This run uses the IHP SG13G2 PDK with a modified .lib file. The gates' delay, capacitance and power values were changed, so the results differ from those of the original IHP SG13G2. The other PDK files (.lef, .gds, wire RC) are unchanged.

**src/rtl/leading_bits_stream.sv**
```systemverilog
// Counts leading BIT-valued bits of a multi-beat message and reports count, all-match and saturation.
// Result valid 1 cycle after the last-beat handshake; in_ready drops while an unconsumed result is held.
module leading_bits_stream #(
  parameter int   WIDTH       = 12,
  parameter logic BIT         = 1'b1,
  parameter int   COUNT_WIDTH = 16
) (
  input  logic                   clk,
  input  logic                   resetn,
  input  logic                   in_valid,
  output logic                   in_ready,
  input  logic [0:WIDTH-1]       in_data,
  input  logic                   in_last,
  output logic                   out_valid,
  input  logic                   out_ready,
  output logic [COUNT_WIDTH-1:0] out_count,
  output logic                   out_all,
  output logic                   out_saturated
);

  localparam int LW = $clog2(WIDTH + 1);
  localparam int SW = ((COUNT_WIDTH > LW) ? COUNT_WIDTH : LW) + 1;
  localparam logic [COUNT_WIDTH-1:0] CNT_MAX = '1;

  typedef enum logic {COUNT, SKIP} state_t;

  typedef struct packed {
    logic [COUNT_WIDTH-1:0] count;
    logic                   all;
    logic                   sat;
  } acc_t;

  localparam acc_t ACC_INIT = '{count: '0, all: 1'b1, sat: 1'b0};

  state_t         state_q, state_d;
  acc_t           acc_q, acc_d, cur;
  acc_t           res_q, res_d;
  logic           out_valid_d;
  logic [LW-1:0]  lead;
  logic           run;
  logic           beat_all;
  logic           accept;
  logic [SW-1:0]  sum;

  assign in_ready      = !out_valid || out_ready;
  assign accept        = in_valid && in_ready;
  assign out_count     = res_q.count;
  assign out_all       = res_q.all;
  assign out_saturated = res_q.sat;

  // Leading-BIT run length of the current beat, scanning from index 0.
  always_comb begin
    lead = '0;
    run  = 1'b1;
    for (int i = 0; i < WIDTH; i++) begin
      if (run && (in_data[i] == BIT)) begin
        lead = lead + LW'(1);
      end else begin
        run = 1'b0;
      end
    end
  end

  assign beat_all = (lead == LW'(WIDTH));
  assign sum      = SW'(acc_q.count) + SW'(lead);

  // Accumulator as it would stand after absorbing this beat; SKIP contributes nothing.
  always_comb begin
    cur = acc_q;
    if (state_q == COUNT) begin
      if (acc_q.sat || (sum > SW'(CNT_MAX))) begin
        cur.count = CNT_MAX;
        cur.sat   = 1'b1;
      end else begin
        cur.count = sum[COUNT_WIDTH-1:0];
      end
      cur.all = acc_q.all && beat_all;
    end
  end

  always_comb begin
    state_d     = state_q;
    acc_d       = acc_q;
    res_d       = res_q;
    out_valid_d = out_valid;
    if (out_ready) begin
      out_valid_d = 1'b0;
    end
    if (accept) begin
      if (in_last) begin
        res_d       = cur;
        out_valid_d = 1'b1;
        acc_d       = ACC_INIT;
        state_d     = COUNT;
      end else begin
        acc_d = cur;
        if ((state_q == COUNT) && !beat_all) begin
          state_d = SKIP;
        end
      end
    end
  end

  always_ff @(posedge clk) begin
    if (!resetn) begin
      state_q   <= COUNT;
      acc_q     <= ACC_INIT;
      res_q     <= '0;
      out_valid <= 1'b0;
    end else begin
      state_q   <= state_d;
      acc_q     <= acc_d;
      res_q     <= res_d;
      out_valid <= out_valid_d;
    end
  end

endmodule

```
**config.mk**
```make
export PLATFORM = ihp-sg13g2
export DESIGN_NAME = leading_bits_stream
export DESIGN_NICKNAME = d
export VERILOG_FILES = /design/src/rtl/leading_bits_stream.sv
export SDC_FILE = /design/constraint.sdc
export NUM_CORES = 1
export LEC_CHECK = 0
export BUFFER_PORTS_ARGS = -buffer_cell sg13g2_buf_1
export CAP_MARGIN = 20
export CORE_AREA = 25 25 111 114
export DETAILED_ROUTE_END_ITERATION = 10
export DIE_AREA = 0 0 136 139
export LIB_FILES = /design/modified/sg13g2_stdcell_typ_1p20V_25C.lib
export MAX_ROUTING_LAYER = Metal4
export PLACE_DENSITY = 0.8
export SETUP_SLACK_MARGIN = 0.15
export SYNTH_ARGS = -nofsm -noshare
export SYNTH_HDL_FRONTEND = slang
export SYNTH_SLANG_ARGS = --single-unit
```
**constraint.sdc**
```tcl
create_clock -name clk -period 2.65 [get_ports clk]
set_clock_uncertainty 0.2 [all_clocks]
set_input_delay 0.53 -clock clk [delete_from_list [all_inputs] [get_ports clk]]
set_output_delay 0.53 -clock clk [all_outputs]
set_load 0.05 [all_outputs]
```
**ihp-sg13g2_excerpts/config.mk**
```make
# From ihp-sg13g2/config.mk (excerpt)
# A value set with ?= is a default, which the design's own settings replace.
export DONT_USE_CELLS += \
sg13g2_lgcp_1 \
sg13g2_sighold \
sg13g2_slgcp_1 \
sg13g2_dfrbp_2
export IO_PLACER_V ?= Metal2
export IO_PLACER_H ?= Metal3
export CORE_MARGIN ?= 17.5
export PLACE_DENSITY ?= 0.65
export MIN_ROUTING_LAYER    ?= Metal2
export MAX_ROUTING_LAYER    ?= Metal5
```
**ihp-sg13g2_excerpts/tech.lef**
```lef
# From ihp-sg13g2/lef/sg13g2_tech.lef (excerpt)
LAYER Metal2
  TYPE ROUTING ;
  DIRECTION VERTICAL ;
  PITCH 0.48 ;
  WIDTH 0.20 ;
END Metal2
LAYER Metal3
  TYPE ROUTING ;
  DIRECTION HORIZONTAL ;
  PITCH 0.42 ;
  WIDTH 0.20 ;
END Metal3
LAYER Metal4
  TYPE ROUTING ;
  DIRECTION VERTICAL ;
  PITCH 0.48 ;
  WIDTH 0.20 ;
END Metal4
LAYER Metal5
  TYPE ROUTING ;
  DIRECTION HORIZONTAL ;
  PITCH 0.42 ;
  WIDTH 0.20 ;
END Metal5
# From ihp-sg13g2/lef/sg13g2_stdcell.lef (excerpt)
SITE CoreSite
  CLASS CORE ;
  SIZE 0.48 BY 3.78 ;
END CoreSite
```
**ihp-sg13g2_excerpts/setRC.tcl**
```tcl
# From ihp-sg13g2/setRC.tcl (excerpt)
# Resistance in kohm and capacitance in pF, per um of wire. Final timing uses extracted values instead.
set_layer_rc -layer Metal2 -resistance 2.53519E-03 -capacitance 1.69121E-04
set_layer_rc -layer Metal3 -resistance 1.54329E-03 -capacitance 1.82832E-04
set_layer_rc -layer Metal4 -resistance 6.31424E-04 -capacitance 1.66454E-04
set_layer_rc -layer Metal5 -resistance 6.84051E-04 -capacitance 8.57431E-05
set_wire_rc -signal -resistance 2.07259E-03 -capacitance 1.73072E-04
set_wire_rc -clock -resistance 2.48603E-03 -capacitance 1.44812E-04
```
**ihp-sg13g2_excerpts/modified/cells.lib**
```liberty
/* modified .lib: these are not the original PDK's values */
/* An excerpt, not the whole library; the values are the modified ones that the flow read. Cells:
   for some kinds of gate, the type with the most total area after synthesis of run 1. Some cells of
   the worst setup path after layout of run 1 are included. Delay tables are given for some arcs of
   that path, cut to the rows and columns near its slews and loads. Where several tables fit an
   arc's edges, the slowest sets its delay; tables that set no delay on this path are left out. The
   other tables are samples, cut to their first index points. Other cells, attributes and tables are
   omitted. */
/* /design/modified/sg13g2_stdcell_typ_1p20V_25C.lib (modified) */
library (sg13g2_stdcell_typ_1p20V_25C) {
  delay_model : table_lookup;
  capacitive_load_unit (1,pf);
  leakage_power_unit : "1pW";
  time_unit : "1ns";
  voltage_unit : "1V";
  nom_voltage : 1.2;
  power_lut_template (POWER_7x7ds1) {
    variable_1 : input_transition_time;
    variable_2 : total_output_net_capacitance;
  }
  lu_table_template (TIMING_DELAY_7x7ds1) {
    variable_1 : input_net_transition;
    variable_2 : total_output_net_capacitance;
  }
  power_lut_template (passive_POWER_7x1ds1) {
    variable_1 : input_transition_time;
  }
  cell (sg13g2_a21o_2) {
    area : 14.5152;
    pin (X) {
      direction : "output";
      function : "((A1*A2)+B1)";
      timing () {
        related_pin : "A2";
        timing_sense : positive_unate;
        timing_type : combinational;
        when : "!B1";
        cell_fall (TIMING_DELAY_7x7ds1) {
          index_1 ("0.174, 0.3294");
          index_2 ("0.001, 0.0468, 0.078");
          values ( \
            "0.247415, 0.354528, 0.405858", \
            "0.300074, 0.411532, 0.463417" \
          );
        }
      }
    }
    pin (A1) {
      direction : "input";
      capacitance : 0.00321759;
    }
    pin (A2) {
      direction : "input";
      capacitance : 0.00321054;
    }
    pin (B1) {
      direction : "input";
      capacitance : 0.00305087;
    }
  }
  cell (sg13g2_a21oi_1) {
    area : 9.072;
    cell_leakage_power : 121.346;
    pin (Y) {
      direction : "output";
      function : "!((A1*A2)+B1)";
      internal_power () {
        related_pin : "B1";
        rise_power (POWER_7x7ds1) {
          index_1 ("0.0186, 0.0966, 0.174");
          index_2 ("0.001, 0.0234, 0.039");
          values ( \
            "0.00286621, 0.00343808, 0.00338533", \
            "0.00279024, 0.00312001, 0.0031814", \
            "0.00298706, 0.00302218, 0.00309823" \
          );
        }
      }
    }
    pin (A1) {
      direction : "input";
      capacitance : 0.00334545;
    }
    pin (A2) {
      direction : "input";
      capacitance : 0.00338493;
    }
    pin (B1) {
      direction : "input";
      capacitance : 0.0031949;
    }
  }
  cell (sg13g2_and2_1) {
    area : 9.072;
    cell_leakage_power : 121.097;
    pin (X) {
      direction : "output";
      function : "(A*B)";
    }
    pin (A) {
      direction : "input";
      capacitance : 0.00249171;
    }
    pin (B) {
      direction : "input";
      capacitance : 0.0024854;
    }
  }
  cell (sg13g2_and3_1) {
    area : 12.7008;
    pin (X) {
      direction : "output";
      function : "(A*B*C)";
      timing () {
        related_pin : "B";
        timing_sense : positive_unate;
        timing_type : combinational;
        cell_rise (TIMING_DELAY_7x7ds1) {
          index_1 ("0.174, 0.3294, 0.6408");
          index_2 ("0.001, 0.0234");
          values ( \
            "0.155607, 0.235017", \
            "0.190258, 0.272842", \
            "0.239564, 0.329347" \
          );
        }
      }
    }
    pin (A) {
      direction : "input";
      capacitance : 0.00248501;
    }
    pin (B) {
      direction : "input";
      capacitance : 0.00246412;
    }
    pin (C) {
      direction : "input";
      capacitance : 0.00247203;
    }
  }
  cell (sg13g2_buf_1) {
    area : 7.2576;
    cell_leakage_power : 104.801;
    pin (X) {
      direction : "output";
      function : "A";
      timing () {
        related_pin : "A";
        timing_sense : positive_unate;
        timing_type : combinational;
        cell_rise (TIMING_DELAY_7x7ds1) {
          index_1 ("0.0186, 0.0966");
          index_2 ("0.001, 0.0234");
          values ( \
            "0.0367787, 0.0853331", \
            "0.061401, 0.110429" \
          );
        }
        cell_fall (TIMING_DELAY_7x7ds1) {
          index_1 ("0.0186, 0.0966, 0.174");
          index_2 ("0.001, 0.0234");
          values ( \
            "0.0389967, 0.0798393", \
            "0.0632562, 0.105181", \
            "0.0780115, 0.120963" \
          );
        }
      }
    }
    pin (A) {
      direction : "input";
      capacitance : 0.00303294;
    }
  }
  cell (sg13g2_dfrbpq_1) {
    area : 48.9888;
    cell_leakage_power : 566.673;
    pin (Q) {
      direction : "output";
      function : "IQ";
      timing () {
        related_pin : "CLK";
        timing_sense : non_unate;
        timing_type : rising_edge;
        cell_rise (TIMING_DELAY_7x7ds1) {
          index_1 ("0.0186, 0.0966, 0.174");
          index_2 ("0.001, 0.0234, 0.039");
          values ( \
            "0.192264, 0.272514, 0.325793", \
            "0.238476, 0.319433, 0.372855", \
            "0.270049, 0.350857, 0.404265" \
          );
        }
      }
    }
    pin (CLK) {
      direction : "input";
      capacitance : 0.00293586;
      internal_power () {
        rise_power (passive_POWER_7x1ds1) {
          index_1 ("0.0186, 0.0966");
          values ( \
            "0.010384, 0.0100209" \
          );
        }
      }
    }
    pin (D) {
      direction : "input";
      capacitance : 0.0015048;
    }
    pin (RESET_B) {
      direction : "input";
      capacitance : 0.00539186;
    }
    ff (IQ,IQN) {
      clear : "RESET_B'";
      clocked_on : "CLK";
      next_state : "D";
    }
  }
  cell (sg13g2_inv_1) {
    area : 5.4432;
    cell_leakage_power : 40.9521;
    pin (Y) {
      direction : "output";
      function : "!(A)";
      timing () {
        related_pin : "A";
        timing_sense : negative_unate;
        timing_type : combinational;
        cell_rise (TIMING_DELAY_7x7ds1) {
          index_1 ("0.0186, 0.0966");
          index_2 ("0.001, 0.0234, 0.039");
          values ( \
            "0.0158348, 0.0653706, 0.0986655", \
            "0.0306717, 0.0980818, 0.132703" \
          );
        }
      }
    }
    pin (A) {
      direction : "input";
      capacitance : 0.0040431;
    }
  }
  cell (sg13g2_mux2_1) {
    area : 18.144;
    cell_leakage_power : 248.802;
    pin (X) {
      direction : "output";
      function : "(!S*A0)+(S*A1)";
      timing () {
        related_pin : "A0";
        timing_sense : positive_unate;
        timing_type : combinational;
        cell_rise (TIMING_DELAY_7x7ds1) {
          index_1 ("0.0186, 0.0966, 0.174");
          index_2 ("0.001, 0.0234");
          values ( \
            "0.0637652, 0.120764", \
            "0.0924288, 0.149696", \
            "0.111934, 0.169922" \
          );
        }
      }
    }
    pin (A0) {
      direction : "input";
      capacitance : 0.00272494;
    }
    pin (A1) {
      direction : "input";
      capacitance : 0.00282692;
    }
    pin (S) {
      direction : "input";
      capacitance : 0.0049493;
    }
  }
  cell (sg13g2_nand2_1) {
    area : 7.2576;
    cell_leakage_power : 72.3086;
    pin (Y) {
      direction : "output";
      function : "!(A*B)";
    }
    pin (A) {
      direction : "input";
      capacitance : 0.00331882;
    }
    pin (B) {
      direction : "input";
      capacitance : 0.00342484;
    }
  }
  cell (sg13g2_nand4_1) {
    area : 10.8864;
    pin (Y) {
      direction : "output";
      function : "!(A*B*C*D)";
      timing () {
        related_pin : "D";
        timing_sense : negative_unate;
        timing_type : combinational;
        cell_fall (TIMING_DELAY_7x7ds1) {
          index_1 ("0.0186, 0.0966");
          index_2 ("0.001, 0.0234, 0.039");
          values ( \
            "0.0887632, 0.279152, 0.41028", \
            "0.11641, 0.310284, 0.441798" \
          );
        }
      }
    }
    pin (A) {
      direction : "input";
      capacitance : 0.00330168;
    }
    pin (B) {
      direction : "input";
      capacitance : 0.00346189;
    }
    pin (C) {
      direction : "input";
      capacitance : 0.00348343;
    }
    pin (D) {
      direction : "input";
      capacitance : 0.00344924;
    }
  }
  cell (sg13g2_nor2_1) {
    area : 7.2576;
    cell_leakage_power : 44.7787;
    pin (Y) {
      direction : "output";
      function : "!(A+B)";
      timing () {
        related_pin : "A";
        timing_sense : negative_unate;
        timing_type : combinational;
        cell_rise (TIMING_DELAY_7x7ds1) {
          index_1 ("0.0186, 0.0966, 0.174");
          index_2 ("0.001, 0.0234");
          values ( \
            "0.0385921, 0.159084", \
            "0.0603618, 0.187717", \
            "0.0721906, 0.2127" \
          );
        }
      }
    }
    pin (A) {
      direction : "input";
      capacitance : 0.00297987;
    }
    pin (B) {
      direction : "input";
      capacitance : 0.00286068;
    }
  }
  cell (sg13g2_o21ai_1) {
    area : 9.072;
    cell_leakage_power : 103.845;
    pin (Y) {
      direction : "output";
      function : "!((A1+A2)*B1)";
      timing () {
        related_pin : "A1";
        timing_sense : negative_unate;
        timing_type : combinational;
        cell_rise (TIMING_DELAY_7x7ds1) {
          index_1 ("0.0186, 0.0966");
          index_2 ("0.001, 0.0234, 0.039");
          values ( \
            "0.0741941, 0.248226, 0.367392", \
            "0.105837, 0.284196, 0.403676" \
          );
        }
      }
      internal_power () {
        related_pin : "B1";
        rise_power (POWER_7x7ds1) {
          index_1 ("0.0186, 0.0966");
          index_2 ("0.001, 0.0234");
          values ( \
            "0.00157079, 0.00204713", \
            "0.00142854, 0.00182821" \
          );
        }
      }
    }
    pin (A1) {
      direction : "input";
      capacitance : 0.00492246;
    }
    pin (A2) {
      direction : "input";
      capacitance : 0.00487728;
    }
    pin (B1) {
      direction : "input";
      capacitance : 0.00468606;
    }
  }
  cell (sg13g2_or3_1) {
    area : 12.7008;
    cell_leakage_power : 81.6884;
    pin (X) {
      direction : "output";
      function : "(A+B+C)";
      timing () {
        related_pin : "A";
        timing_sense : positive_unate;
        timing_type : combinational;
        cell_rise (TIMING_DELAY_7x7ds1) {
          index_1 ("0.0186, 0.0966");
          index_2 ("0.001, 0.0234");
          values ( \
            "0.0464806, 0.0951818", \
            "0.0759182, 0.124903" \
          );
        }
      }
    }
    pin (A) {
      direction : "input";
      capacitance : 0.00274988;
    }
    pin (B) {
      direction : "input";
      capacitance : 0.00267929;
    }
    pin (C) {
      direction : "input";
      capacitance : 0.00254726;
    }
  }
  cell (sg13g2_tiehi) {
    area : 7.2576;
    cell_leakage_power : 65.6147;
    pin (L_HI) {
      direction : "output";
      function : "1";
    }
  }
  cell (sg13g2_xnor2_1) {
    area : 14.5152;
    cell_leakage_power : 128.546;
    pin (Y) {
      direction : "output";
      function : "!(A^B)";
      timing () {
        related_pin : "A";
        timing_sense : non_unate;
        timing_type : combinational;
        cell_rise (TIMING_DELAY_7x7ds1) {
          index_1 ("0.0186, 0.0966, 0.174");
          index_2 ("0.001, 0.0234, 0.039");
          values ( \
            "0.0565719, 0.193872, 0.287401", \
            "0.0852153, 0.227326, 0.321234", \
            "0.103009, 0.256222, 0.350941" \
          );
        }
      }
    }
    pin (A) {
      direction : "input";
      capacitance : 0.00556557;
    }
    pin (B) {
      direction : "input";
      capacitance : 0.00503743;
    }
  }
}
```
(results with the modified .lib)
# Yosys cells after proc, flatten, opt, wreduce, memory -nomap -nowiden
# Cells that the tools add are included.
[word_totals]
register_bits = 38
output_inout_bits = 20
inputBits = 17
wordCells = 76
[classes]
n_eq_ne = 1
n_mux = 32
n_bitwise = 1
n_reduce_logical = 21
add_sub_neg = 12
n_lt_le_gt_ge = 1
[op_table]
columns = ["op", "n"]
rows = [
  ["4-bit two-way mux", 11],
  ["4-bit by 1-bit adder with 4-bit output (second input constant)", 10],
  ["18-bit two-way mux", 2],
  ["1-bit two-way mux", 18],
  ["16-bit by 4-bit adder with 17-bit output", 1],
  ["17-bit by 16-bit greater-than comparator with 1-bit output (second input constant)", 1],
  ["16-bit two-way mux", 1],
  ["1-bit logical AND", 14],
  ["4-bit equality test (second input constant)", 1],
  ["2-bit AND reduction", 2],
  ["1-bit by 1-bit adder with 2-bit output (second input constant)", 1],
  ["1-bit zero test", 2],
  ["1-bit logical OR", 2],
  ["2-bit nonzero test", 1],
  ["1-bit NOT", 1],
]

# Depth between registers and ports, before layout
# Gate-level depths: netlist of run 1.
[logic_depth]
depth_word = 29
ltp_mapped = 10
mapped_depth_nobuf = 9

# Worst setup path before layout of run 1
# OpenSTA, ideal clock, no wires.
[synth_timing]
path_type = "input -> register"
startpoint = "input port in_data[7] (netlist bit)"
endpoint = "register acc_q[15] (netlist bit)"
path_slack_ns = 0.178
required_time_ns = 2.266
n_path_buf = 0
arrival_ns = 2.088
path_stages = 9
setup_ns = 0.184
cell_sequence = "nand4_1 o21ai_1 nand2b_1 a21o_1 and4_2 o21ai_1 nor3_1 o21ai_1 a221oi_1"
[synth_via]
elab_chain_cells = 16
word_cells_on_any_way = 24
classes_between = "5 x add/sub; 1 x order compare; 12 x mux; 6 x reduce/logical"
[synth_lines]
columns = ["element", "line_no", "text"]
rows = [
  ["from (decl)", "12", "input logic [0:WIDTH-1] in_data,"],
  ["1-bit logical AND (*)", "56", "if (run && (in_data[i] == BIT)) begin"],
  ["4-bit two-way mux / 1-bit two-way mux (equally long branches)", "56", ""],
  ["4-bit by 1-bit adder with 4-bit output / 1-bit logical AND (equally long branches)", "57, 56", ""],
  ["4-bit two-way mux / 1-bit two-way mux (equally long branches)", "56", ""],
  ["4-bit by 1-bit adder with 4-bit output / 1-bit logical AND (equally long branches)", "57, 56", ""],
  ["4-bit two-way mux / 1-bit two-way mux (equally long branches)", "56", ""],
  ["4-bit by 1-bit adder with 4-bit output / 1-bit logical AND (equally long branches)", "57, 56", ""],
  ["4-bit two-way mux / 1-bit two-way mux (equally long branches)", "56", ""],
  ["4-bit by 1-bit adder with 4-bit output / 1-bit logical AND (equally long branches)", "57, 56", ""],
  ["4-bit two-way mux (*)", "56", ""],
  ["16-bit by 4-bit adder with 17-bit output (*)", "65", "assign sum = SW'(acc_q.count) + SW'(lead);"],
  ["17-bit by 16-bit greater-than comparator with 1-bit output", "71", "if (acc_q.sat || (sum > SW'(CNT_MAX))) begin"],
  ["1-bit logical OR", "71", ""],
  ["16-bit two-way mux (*)", "71", ""],
  ["18-bit two-way mux (*)", "70", "if (state_q == COUNT) begin"],
  ["18-bit two-way mux (*)", "90", "if (in_last) begin"],
  ["to (signal assigned)", "107", "acc_q <= ACC_INIT;"],
  ["to (signal assigned)", "112", "acc_q <= acc_d;"],
  ["to (decl)", "36", "acc_t acc_q, acc_d, cur;"],
]
# Mark *: on every way between the ends. The rest lies on a longest branch, timed or not.
# A chain may end at the register's enable or synchronous reset.

# Worst setup path after layout of run 1
[layout_timing]
startpoint = "input port in_data[9] (netlist bit)"
endpoint = "register acc_q[14] (netlist bit)"
[layout_via]
elab_chain_cells = 12
word_cells_on_any_way = 16
classes_between = "3 x add/sub; 1 x order compare; 8 x mux; 4 x reduce/logical"
[layout_lines]
columns = ["element", "line_no"]
rows = [
  ["1-bit logical AND (*)", "56"],
  ["4-bit two-way mux / 1-bit two-way mux (equally long branches)", "56"],
  ["4-bit by 1-bit adder with 4-bit output / 1-bit logical AND (equally long branches)", "57, 56"],
  ["4-bit two-way mux / 1-bit two-way mux (equally long branches)", "56"],
  ["4-bit by 1-bit adder with 4-bit output / 1-bit logical AND (equally long branches)", "57, 56"],
  ["4-bit two-way mux (*)", "56"],
  ["16-bit by 4-bit adder with 17-bit output (*)", "65"],
  ["17-bit by 16-bit greater-than comparator with 1-bit output", "71"],
  ["1-bit logical OR", "71"],
  ["16-bit two-way mux (*)", "71"],
  ["18-bit two-way mux (*)", "70"],
  ["18-bit two-way mux (*)", "90"],
]
# Marks and branches as above.

# The excerpt's cells in the synthesized netlist of run 1
[synth_cell_usage]
columns = ["cell", "n", "total_area_um2"]
rows = [
  ["dfrbpq_1", 38, 1861.6],
  ["o21ai_1", 37, 335.7],
  ["a21oi_1", 26, 235.9],
  ["nand2_1", 22, 159.7],
  ["xnor2_1", 10, 145.2],
  ["nor2_1", 16, 116.1],
  ["inv_1", 17, 92.5],
  ["and2_1", 9, 81.6],
  ["and3_1", 6, 76.2],
  ["buf_1", 9, 65.3],
  ["mux2_1", 3, 54.4],
  ["nand4_1", 5, 54.4],
  ["or3_1", 2, 25.4],
  ["tiehi", 1, 7.3],
  ["other types (17)", 66, 796.4],
  ["total", 267, 4107.7],
]

# Worst setup path after layout of run 1, arc by arc
# With extracted wires. A load is pins plus wire; the timer also models wire resistance, so a delay can differ from the table's value at that load.
[layout_launch]
path_type = "input -> register"
input_arrival_ns = 0.5300
[layout_path_arcs]
columns = ["cell", "arc", "edge_in_out", "input_wire_delay_ns", "input_slew_ns", "load_cap_pF", "arc_delay_ns"]
rows = [
  ["buf_1", "A->X", "rise->rise", 0.0001, 0.0001, 0.0126, 0.0559],
  ["nand2_1", "B->Y", "rise->fall", 0.0001, 0.0436, 0.0052, 0.0653],
  ["o21ai_1", "A1->Y", "fall->rise", 0.0000, 0.0481, 0.0161, 0.2042],
  ["and3_1", "B->X", "rise->rise", 0.0002, 0.2075, 0.0159, 0.2164],
  ["a21o_1", "A2->X", "rise->rise", 0.0002, 0.0844, 0.0136, 0.2074],
  ["nand4_1", "D->Y", "rise->fall", 0.0001, 0.0921, 0.0178, 0.2600],
  ["a21o_2", "A2->X", "fall->fall", 0.0002, 0.2509, 0.0128, 0.3016],
  ["buf_1", "A->X", "fall->fall", 0.0001, 0.0641, 0.0181, 0.0847],
  ["a21o_1", "A1->X", "fall->fall", 0.0002, 0.0481, 0.0048, 0.1553],
  ["a221oi_1", "B1->Y", "fall->rise", 0.0000, 0.0446, 0.0048, 0.1889],
]
[layout_capture]
arrival_ns = 2.2712
required_time_ns = 2.4290
path_slack_ns = 0.1579

(results with the modified .lib)
==> results of run 1 <==
## power breakdown
part,internal [mW],switching (mW),total [mW]
Clock,0.111,0.140,0.251
Sequential,0.736,0.00445,0.740
Combinational,0.0206,0.0565,0.0771
Total,0.867,0.201,1.07
## layer usage
layer / track usage, % / part of all wire [%] / vias up
Metal5: - / 0 / -
Metal4: 0.191 / 4.7 / 0
Metal3: 8.68 / 38 / 82
Metal2: 16.8 / 57 / 1018
Metal1: - / - / 1164
## cells in the mapped netlist, drive strengths merged
cell	number
xnor2	10
buf	10
mux2	5
and3	6
tiehi	1
nor2	17
nand3b	5
o21ai	37
nor2b	4
inv	17
a21oi	26
and4	6
a22oi	2
nand4	5
nand2	22
and2	9
nand3	11
nor4	3
or3	2
dfrbpq	38
or2	1
a221oi	11
nand2b	4
a21o	8
xor2	2
nor3	5
## state kept, by name (all words and copies together) (netlist names)
signal	cells
acc_q	18
out_all	1
out_count	16
out_saturated	1
out_valid	1
state_q	1
## layout by cell type, fill, tap and decap left out
cell	n
buf_1	69
dfrbpq_1	38
tiehi	38
o21ai_1	37
a21oi_1	25
nand2_1	22
inv_1	17
nor2_1	16
a221oi_1	11
nand3_1	11
xnor2_1	10
and2_1	9
buf_4	9
a21o_1	7
and3_1	6
nand4_1	5
nand3b_1	5
and4_1	5
nor3_1	5
nand2b_1	4
nor2b_1	4
mux2_1	3
a22oi_1	2
mux2_2	2
xor2_1	2
or3_1	2
nor4_1	2
buf_2	2
a21oi_2	1
and4_2	1
a21o_2	1
nor2_2	1
nor4_2	1
or2_2	1
## logic make-up after synthesis
kind of cell,Yosys count
buffers and inverters,27
DFF,38
and+or+nand+nor,100
AOI/OAI and AO/OA,84
other,1
xor gates and xnor gates,12
muxes,5
## path summary, 6_finish.rpt
kind | startpoint | end | slack [ps]
max | in_data[9] | acc_q[14]$_SDFFE_PN0P_ | 160
min | out_count[2]$_SDFFE_PN0P_ | out_count[2]$_SDFFE_PN0P_ | 150
max reg2reg | state_q$_SDFFE_PN0P_ | acc_q[14]$_SDFFE_PN0P_ | 450
min reg2reg | out_count[2]$_SDFFE_PN0P_ | out_count[2]$_SDFFE_PN0P_ | 150
## final cells by class
type,count,area [um^2]
repair buffers,69,504
clock buffers,11,145
tie cells,38,276
multi-input cells,201,2080
fillers,393,2470
inverters,17,92.5
flip-flops and latches,38,1860
## metrics by stage
step                      power [mW]  hold WS, ps
after floorplan                0.794          142
after global placement         0.817          143
final                           1.07          152
after detailed placement       0.819          146
after CTS                       1.07          156
after global routing            1.11          190
## timing repair
item	CTS	global route
setup buffers	0	13
endpoints found under the setup margin	0	23
resized for setup	0	4
## worst min-delay path, cell delays in order, from the launching register on
cell and delay [ps]:
dfrbpq_1 220, nand2_1 50, o21ai_1 40
==> metrics.csv, run 1 <==
stage,metric,value,unit
outcome,outcome,"complete, no violations",
placed_design,gpl.final_weighted_congestion,0.543,
die,placement_rows,23,
synthesis,simple_gate_fraction_of_synth_area,23.1,%
worst_setup_path,timing.critical_path.fanout_max,3,
drt,metal2_wl,4930,um
drt,vias,2264,
die,start_util,55.3,%
synthesis,synth_compound_gate_area_share,20.8,%
sta,worstMarginPinSlew,383,ps
global_route,grt_remaining_overflow,0,
worst_setup_path,timing.critical_path.from_type,primary input,
sta,finalWorstSetupSlack,158,ps
sta,setup_repair_after_global_routing_missed_its_margin,no,
synthesis,total_standard_cell_area_after_synthesis,4110,um^2
synthesis,netlist-cell-type-count,31,
placed_design,detailed_place_hpwl,6710,um
sta,total_count_of_hold_check_failures_in_the_final_report,0,
die,die-area,18900,um^2
synthesis,yosys_top_cell_area_share,45.3,%
clock_network,clock_sink_count,38,
placed_design,post-place-ws,22.8,ps
sta,setup-violations-final,0,
drt,routedWlPerCell,23.0,um
drt,drc_violation_count_after_routing,0,
drt,route.final.wire_length,8620,um
placed_design,dp.cells,350,
synthesis,syn_inst,267,
placed_design,placedInstanceArea,4710,um^2
clock_network,number_of_buffers_on_the_longest_clock_path,2,
layout,layout.cells.non_filler,374,
drt,route.detailed.vias_per_inst,6.05,
synthesis,synth.yosys.seq_area_share,45.3,%
sta,slew_headroom,84.7,%
drt,drt_iter0_markers,126,
placed_design,port_buf_inserts,36,
clock_network,cts_inserted_buffers,9,
layout,diodes,0,
global_route,globalRouteTotalUtil,8.58,%
drt,antenna_violation_net_count_after_detailed_routing,0,
worst_setup_path,crit_buf_inv,2,
worst_setup_path,timing.critical_path.required,2430,ps
pwr,peakVddDrop,2.52,mV
sta,max_fanout_violation_count,0,
layout,finish.net_count,391,
worst_setup_path,path_cells,buf_1 > nand2_1 > o21ai_1 > and3_1 > a21o_1 > nand4_1 > a21o_2 > buf_1 > a21o_1 > a221oi_1,
worst_hold_path,timing.hold.worst.class,flop to flop,
worst_setup_path,max_stage_delay,300,ps
clock_network,cts.hold.buffers_added,0,
synthesis,ys_top_cells_by_area,"dfrbpq_1 45%, o21ai_1 8.2%, a21oi_1 5.7%",
die,design.portCount,37,
global_route,grt_max_degree,9,
worst_setup_path,timing_worst_setup_path_type,primary input to flop,
die,tap-cell-count,0,
global_route,first_pass_grt_wire_length,13300,um
clock_network,insertion_delay,180,ps
worst_setup_path,crit_family,compound AO/OA/AOI/OAI gates,
layout,layout.core_utilization,66.8,%
pwr,power_per_standard_cell_area,215,nW/um^2
drt,wl_metal4,408,um
job,drv.max_cap_violation_count,0,
layout,drive_above_1_share,5.08,%
worst_setup_path,reg2regPathDepth,9,
synthesis,synth_comb_area_leader,simple AND/OR/NAND/NOR gates,
synthesis,post_synth.cell_area_avg,15.4,um^2
synthesis,synth_xor_xnor_area_share,4.24,%
worst_hold_path,hold-path-cell-count,2,
die,placeableCoreArea,7430,um^2
layout,fin_area,4960,um^2
sta,final_period_minus_worst_setup_slack,2490,ps
die,die_x,136,um
pwr,leakage,185,nW
global_route,first_global_vias,2158,
synthesis,postSynthRegisterBits,38,
clock_network,clock_tree.htree_level_count,3,
synthesis,synth_mux_area_share,2.30,%
clock_network,tritoncts,done,
global_route,grt_antenna_before_repair,0,
worst_setup_path,setup.worst_path.end_class,flop,
worst_setup_path,crit_slowest_cell,a21o_2,
drt,route.metal3.wl,3280,um
sta,min_period_over_period,94.0,%
worst_setup_path,cell_count_along_the_critical_path,10,
sta,achievable-frequency,401,MHz
worst_setup_path,worst_ep_arrival_time,2270,ps
layout,layout-area-overhead-vs-synth,20.7,%
synthesis,synthDominantAreaCellType,dfrbpq_1,
drt,drt_pass1_iterations,5,
synthesis,number_of_warnings_reported_in_the_yosys_synthesis_log,1,
clock_network,root_buffer,buf_4,
clock_network,clk_pin_slew,40,ps
die,die_height,139,um
sta,maxSlewViolCount,0,
sta,setup_tns,0,ps
Note: power is estimated with default switching activity, not from simulation.
==> run 2: changes to the inputs <==
--- a/config.mk
+++ b/config.mk
@@ -7,12 +7,13 @@
 export LEC_CHECK = 0
 export BUFFER_PORTS_ARGS = -buffer_cell sg13g2_buf_1
 export CAP_MARGIN = 20
-export CORE_AREA = 25 25 111 114
+export CORE_AREA = 25 25 110 113
+export CTS_BUF_LIST = sg13g2_buf_8
 export DETAILED_ROUTE_END_ITERATION = 10
-export DIE_AREA = 0 0 136 139
+export DIE_AREA = 0 0 135 138
 export LIB_FILES = /design/modified/sg13g2_stdcell_typ_1p20V_25C.lib
 export MAX_ROUTING_LAYER = Metal4
-export PLACE_DENSITY = 0.8
+export PLACE_DENSITY = 0.82
 export SETUP_SLACK_MARGIN = 0.15
 export SYNTH_ARGS = -nofsm -noshare
 export SYNTH_HDL_FRONTEND = slang
==> constraint.sdc (replaced) <==
create_clock -name clk -period 2.65 [get_ports clk]
set_clock_uncertainty 0.2 [all_clocks]
set_input_delay 0.795 -clock clk [delete_from_list [all_inputs] [get_ports clk]]
set_output_delay 0.795 -clock clk [all_outputs]
set_load 0.05 [all_outputs]
(results with the modified .lib)
==> metrics.csv, run 2 (synthesis gave the netlist of run 1 again) <==
stage,metric,value,unit,change
die,die-area,18600,um^2,was 18900 um^2
outcome,outcome,"finished, violations left",,"was complete, no violations"
drt,route.detailed.vias_per_inst,6.25,,was 6.05
worst_setup_path,worst_ep_arrival_time,2560,ps,was 2270 ps
die,start_util,58.5,%,was 55.3%
pwr,total_power,1.24,mW,was 1.07 mW
worst_hold_path,timing.hold.worst.class,flop to flop,,unchanged
clock_network,cts_inserted_buffers,9,,unchanged
clock_network,root_buffer,buf_8,,was buf_4
sta,fin_hold_ws,153,ps,was 152 ps
worst_setup_path,path_cells,buf_1 > nand2_1 > o21ai_1 > buf_1 > and3_1 > a21o_1 > buf_1 > buf_1 > buf_1 > nand3_1 > o21ai_1 > mux2_1 > a21o_1 > a221oi_1,,was buf_1 > nand2_1 > o21ai_1 > and3_1 > a21o_1 > nand4_1 > a21o_2 > buf_1 > a21o_1 > a221oi_1
die,die_height,138,um,was 139 um
layout,layout_commonest_cell,buf_1,,unchanged
clock_network,tritoncts,done,,unchanged
sta,min_period_over_period,107,%,was 94.0%
job,drv.max_cap_violation_count,0,,unchanged
layout,registers.top_by_ff_count,acc_q,,unchanged
drt,route.metal3.wl,4120,um,was 3280 um
pwr,peakVddDrop,3.62,mV,was 2.52 mV
die,die_x,135,um,was 136 um
drt,metal2_wl,5590,um,was 4930 um
global_route,grt_remaining_overflow,0,,unchanged
pwr,power_per_standard_cell_area,209,nW/um^2,was 215 nW/um^2
worst_setup_path,critical-path-top-cell-by-count,buf_1,,
worst_setup_path,timing.critical_path.fanout_max,3,,unchanged
drt,drt_pass1_iterations,4,,was 5
worst_setup_path,timing.critical_path.required,2370,ps,was 2430 ps
worst_setup_path,timing_worst_setup_path_type,primary input to flop,,unchanged
global_route,first_pass_grt_wire_length,15100,um,was 13300 um
clock_network,clk_pin_slew,20,ps,was 40 ps
worst_setup_path,crit_buf_inv,5,,was 2
worst_setup_path,max_stage_delay,230,ps,was 300 ps
placed_design,gpl.final_weighted_congestion,0.615,,was 0.543
clock_network,clock_tree.htree_level_count,3,,unchanged
drt,vias,2688,,was 2264
sta,setup_repair_after_global_routing_missed_its_margin,yes,,was no
sta,maxSlewViolCount,0,,unchanged
clock_network,number_of_buffers_on_the_longest_clock_path,2,,unchanged
sta,worstMarginPinSlew,349,ps,was 383 ps
drt,route.final.wire_length,11200,um,was 8620 um
global_route,globalRouteTotalUtil,9.77,%,was 8.58%
global_route,first_global_vias,2523,,was 2158
sta,finalWorstSetupSlack,-191,ps,was 158 ps
placed_design,port_buf_inserts,36,,unchanged
sta,max_fanout_violation_count,0,,unchanged
sta,slew_headroom,86.1,%,was 84.7%
sta,setup-violations-final,27,,was 0
outcome,failed_checks,negative setup slack,,
sta,total_count_of_hold_check_failures_in_the_final_report,0,,unchanged
layout,diodes,0,,unchanged
worst_setup_path,crit_family,compound AO/OA/AOI/OAI gates,,unchanged
die,design.portCount,37,,unchanged
global_route,grt_antenna_before_repair,0,,unchanged
placed_design,detailed_place_hpwl,6930,um,was 6710 um
clock_network,insertion_delay,130,ps,was 180 ps
drt,drt_iter0_markers,289,,was 126
die,placement_rows,22,,was 23
layout,layout-area-overhead-vs-synth,43.6,%,was 20.7%
layout,mostFrequentLayoutCells,"90 x buf_1, 38 x dfrbpq_1, 38 x tiehi",,"was 69 x buf_1, 38 x dfrbpq_1, 38 x tiehi"
drt,wl_metal4,1440,um,was 408 um
worst_setup_path,setup.worst_path.end_class,flop,,unchanged
global_route,grt_max_degree,9,,unchanged
sta,achievable-frequency,352,MHz,was 401 MHz
layout,finish.net_count,447,,was 391
layout,drive_above_1_share,20.2,%,was 5.08%
worst_setup_path,timing.critical_path.from_type,primary input,,unchanged
sta,final_period_minus_worst_setup_slack,2840,ps,was 2490 ps
drt,highest-signal-layer,Metal4,,unchanged
drt,drc_violation_count_after_routing,0,,unchanged
layout,largest_reg_flops,18,,unchanged
drt,routedWlPerCell,25.9,um,was 23.0 um
placed_design,dp.cells,385,,was 350
die,placeableCoreArea,7030,um^2,was 7430 um^2
worst_setup_path,crit_slowest_cell,a21o_1,,was a21o_2
clock_network,clock_sink_count,38,,unchanged
layout,layout.cells.non_filler,430,,was 374
pwr,leakage,120,nW,was 185 nW
drt,antenna_violation_net_count_after_detailed_routing,0,,unchanged
die,tap-cell-count,0,,unchanged
==> run 2: changes by cell type in the layout (fill, tap and decap cells not counted), sizes merged <==
cell and change:
buf +54, inv +2
==> run 2: metal layers <==
layer	vias up	track usage, %
Metal1	1279	-
Metal5	-	-
Metal2	1215	18.9
Metal3	194	9.95
Metal4	0	0.458
==> run 2: worst paths after layout <==
kind / startpoint / to / slack, ps / depth (start not counted)
max: in_data[8] / acc_q[5]$_SDFFE_PN0P_ / -190 / 14
min: out_count[1]$_SDFFE_PN0P_ / out_count[1]$_SDFFE_PN0P_ / 150 / 2
max reg2reg: acc_q[6]$_SDFFE_PN0P_ / acc_q[5]$_SDFFE_PN0P_ / 490 / 8
min reg2reg: out_count[1]$_SDFFE_PN0P_ / out_count[1]$_SDFFE_PN0P_ / 150 / 2
==> run 2: per-stage QoR <==
stage / area, um^2 / setup WS [ps] / TNS, ps / utilization, %
2_1_floorplan: 4460 / -85.5 / -523 / -
3_3_place_gp: 5060 / -73.1 / -506 / 72.1
3_5_place_dp: 5060 / -134 / -1720 / 72.1
4_1_cts: 5550 / 35.0 / 0 / 79.0
5_1_grt: 5900 / -281 / -3950 / 84.0
6_report: 5900 / -191 / -1630 / 84.0
==> run 2: where the power goes <==
| group | switching (mW) | internal (mW) |
|---|---|---|
| logic | 0.0705 | 0.0376 |
| registers | 0.00334 | 0.738 |
| clock network | 0.177 | 0.210 |
| total | 0.250 | 0.985 |
==> run 2: layout make-up <==
class | count | area (um^2)
clock buffers | 9 | 212
clock inverters | 2 | 10.9
fillers | 244 | 1120
inverters | 17 | 92.5
multi-input cells | 201 | 2260
flip-flops and latches | 38 | 1860
tie cells | 38 | 276
repair buffers | 125 | 1190
==> run 2: what timing repair did <==
item                                    in CTS  in global routing
hold buffers                                 0                  0
gates resized for setup                     22                 41
setup buffers                               21                 13
endpoints found under the setup margin      25                 34
pin swaps                                   18                 34
==> run 2: worst reg2reg max path, stage delays in order, from the launching register on <==
cell,delay [ps]
dfrbpq_1,250
nor2b_1,140
and3_1,170
and2_1,110
and4_1,200
a21oi_1,160
a21o_2,290
a21o_1,190
a221oi_1,230
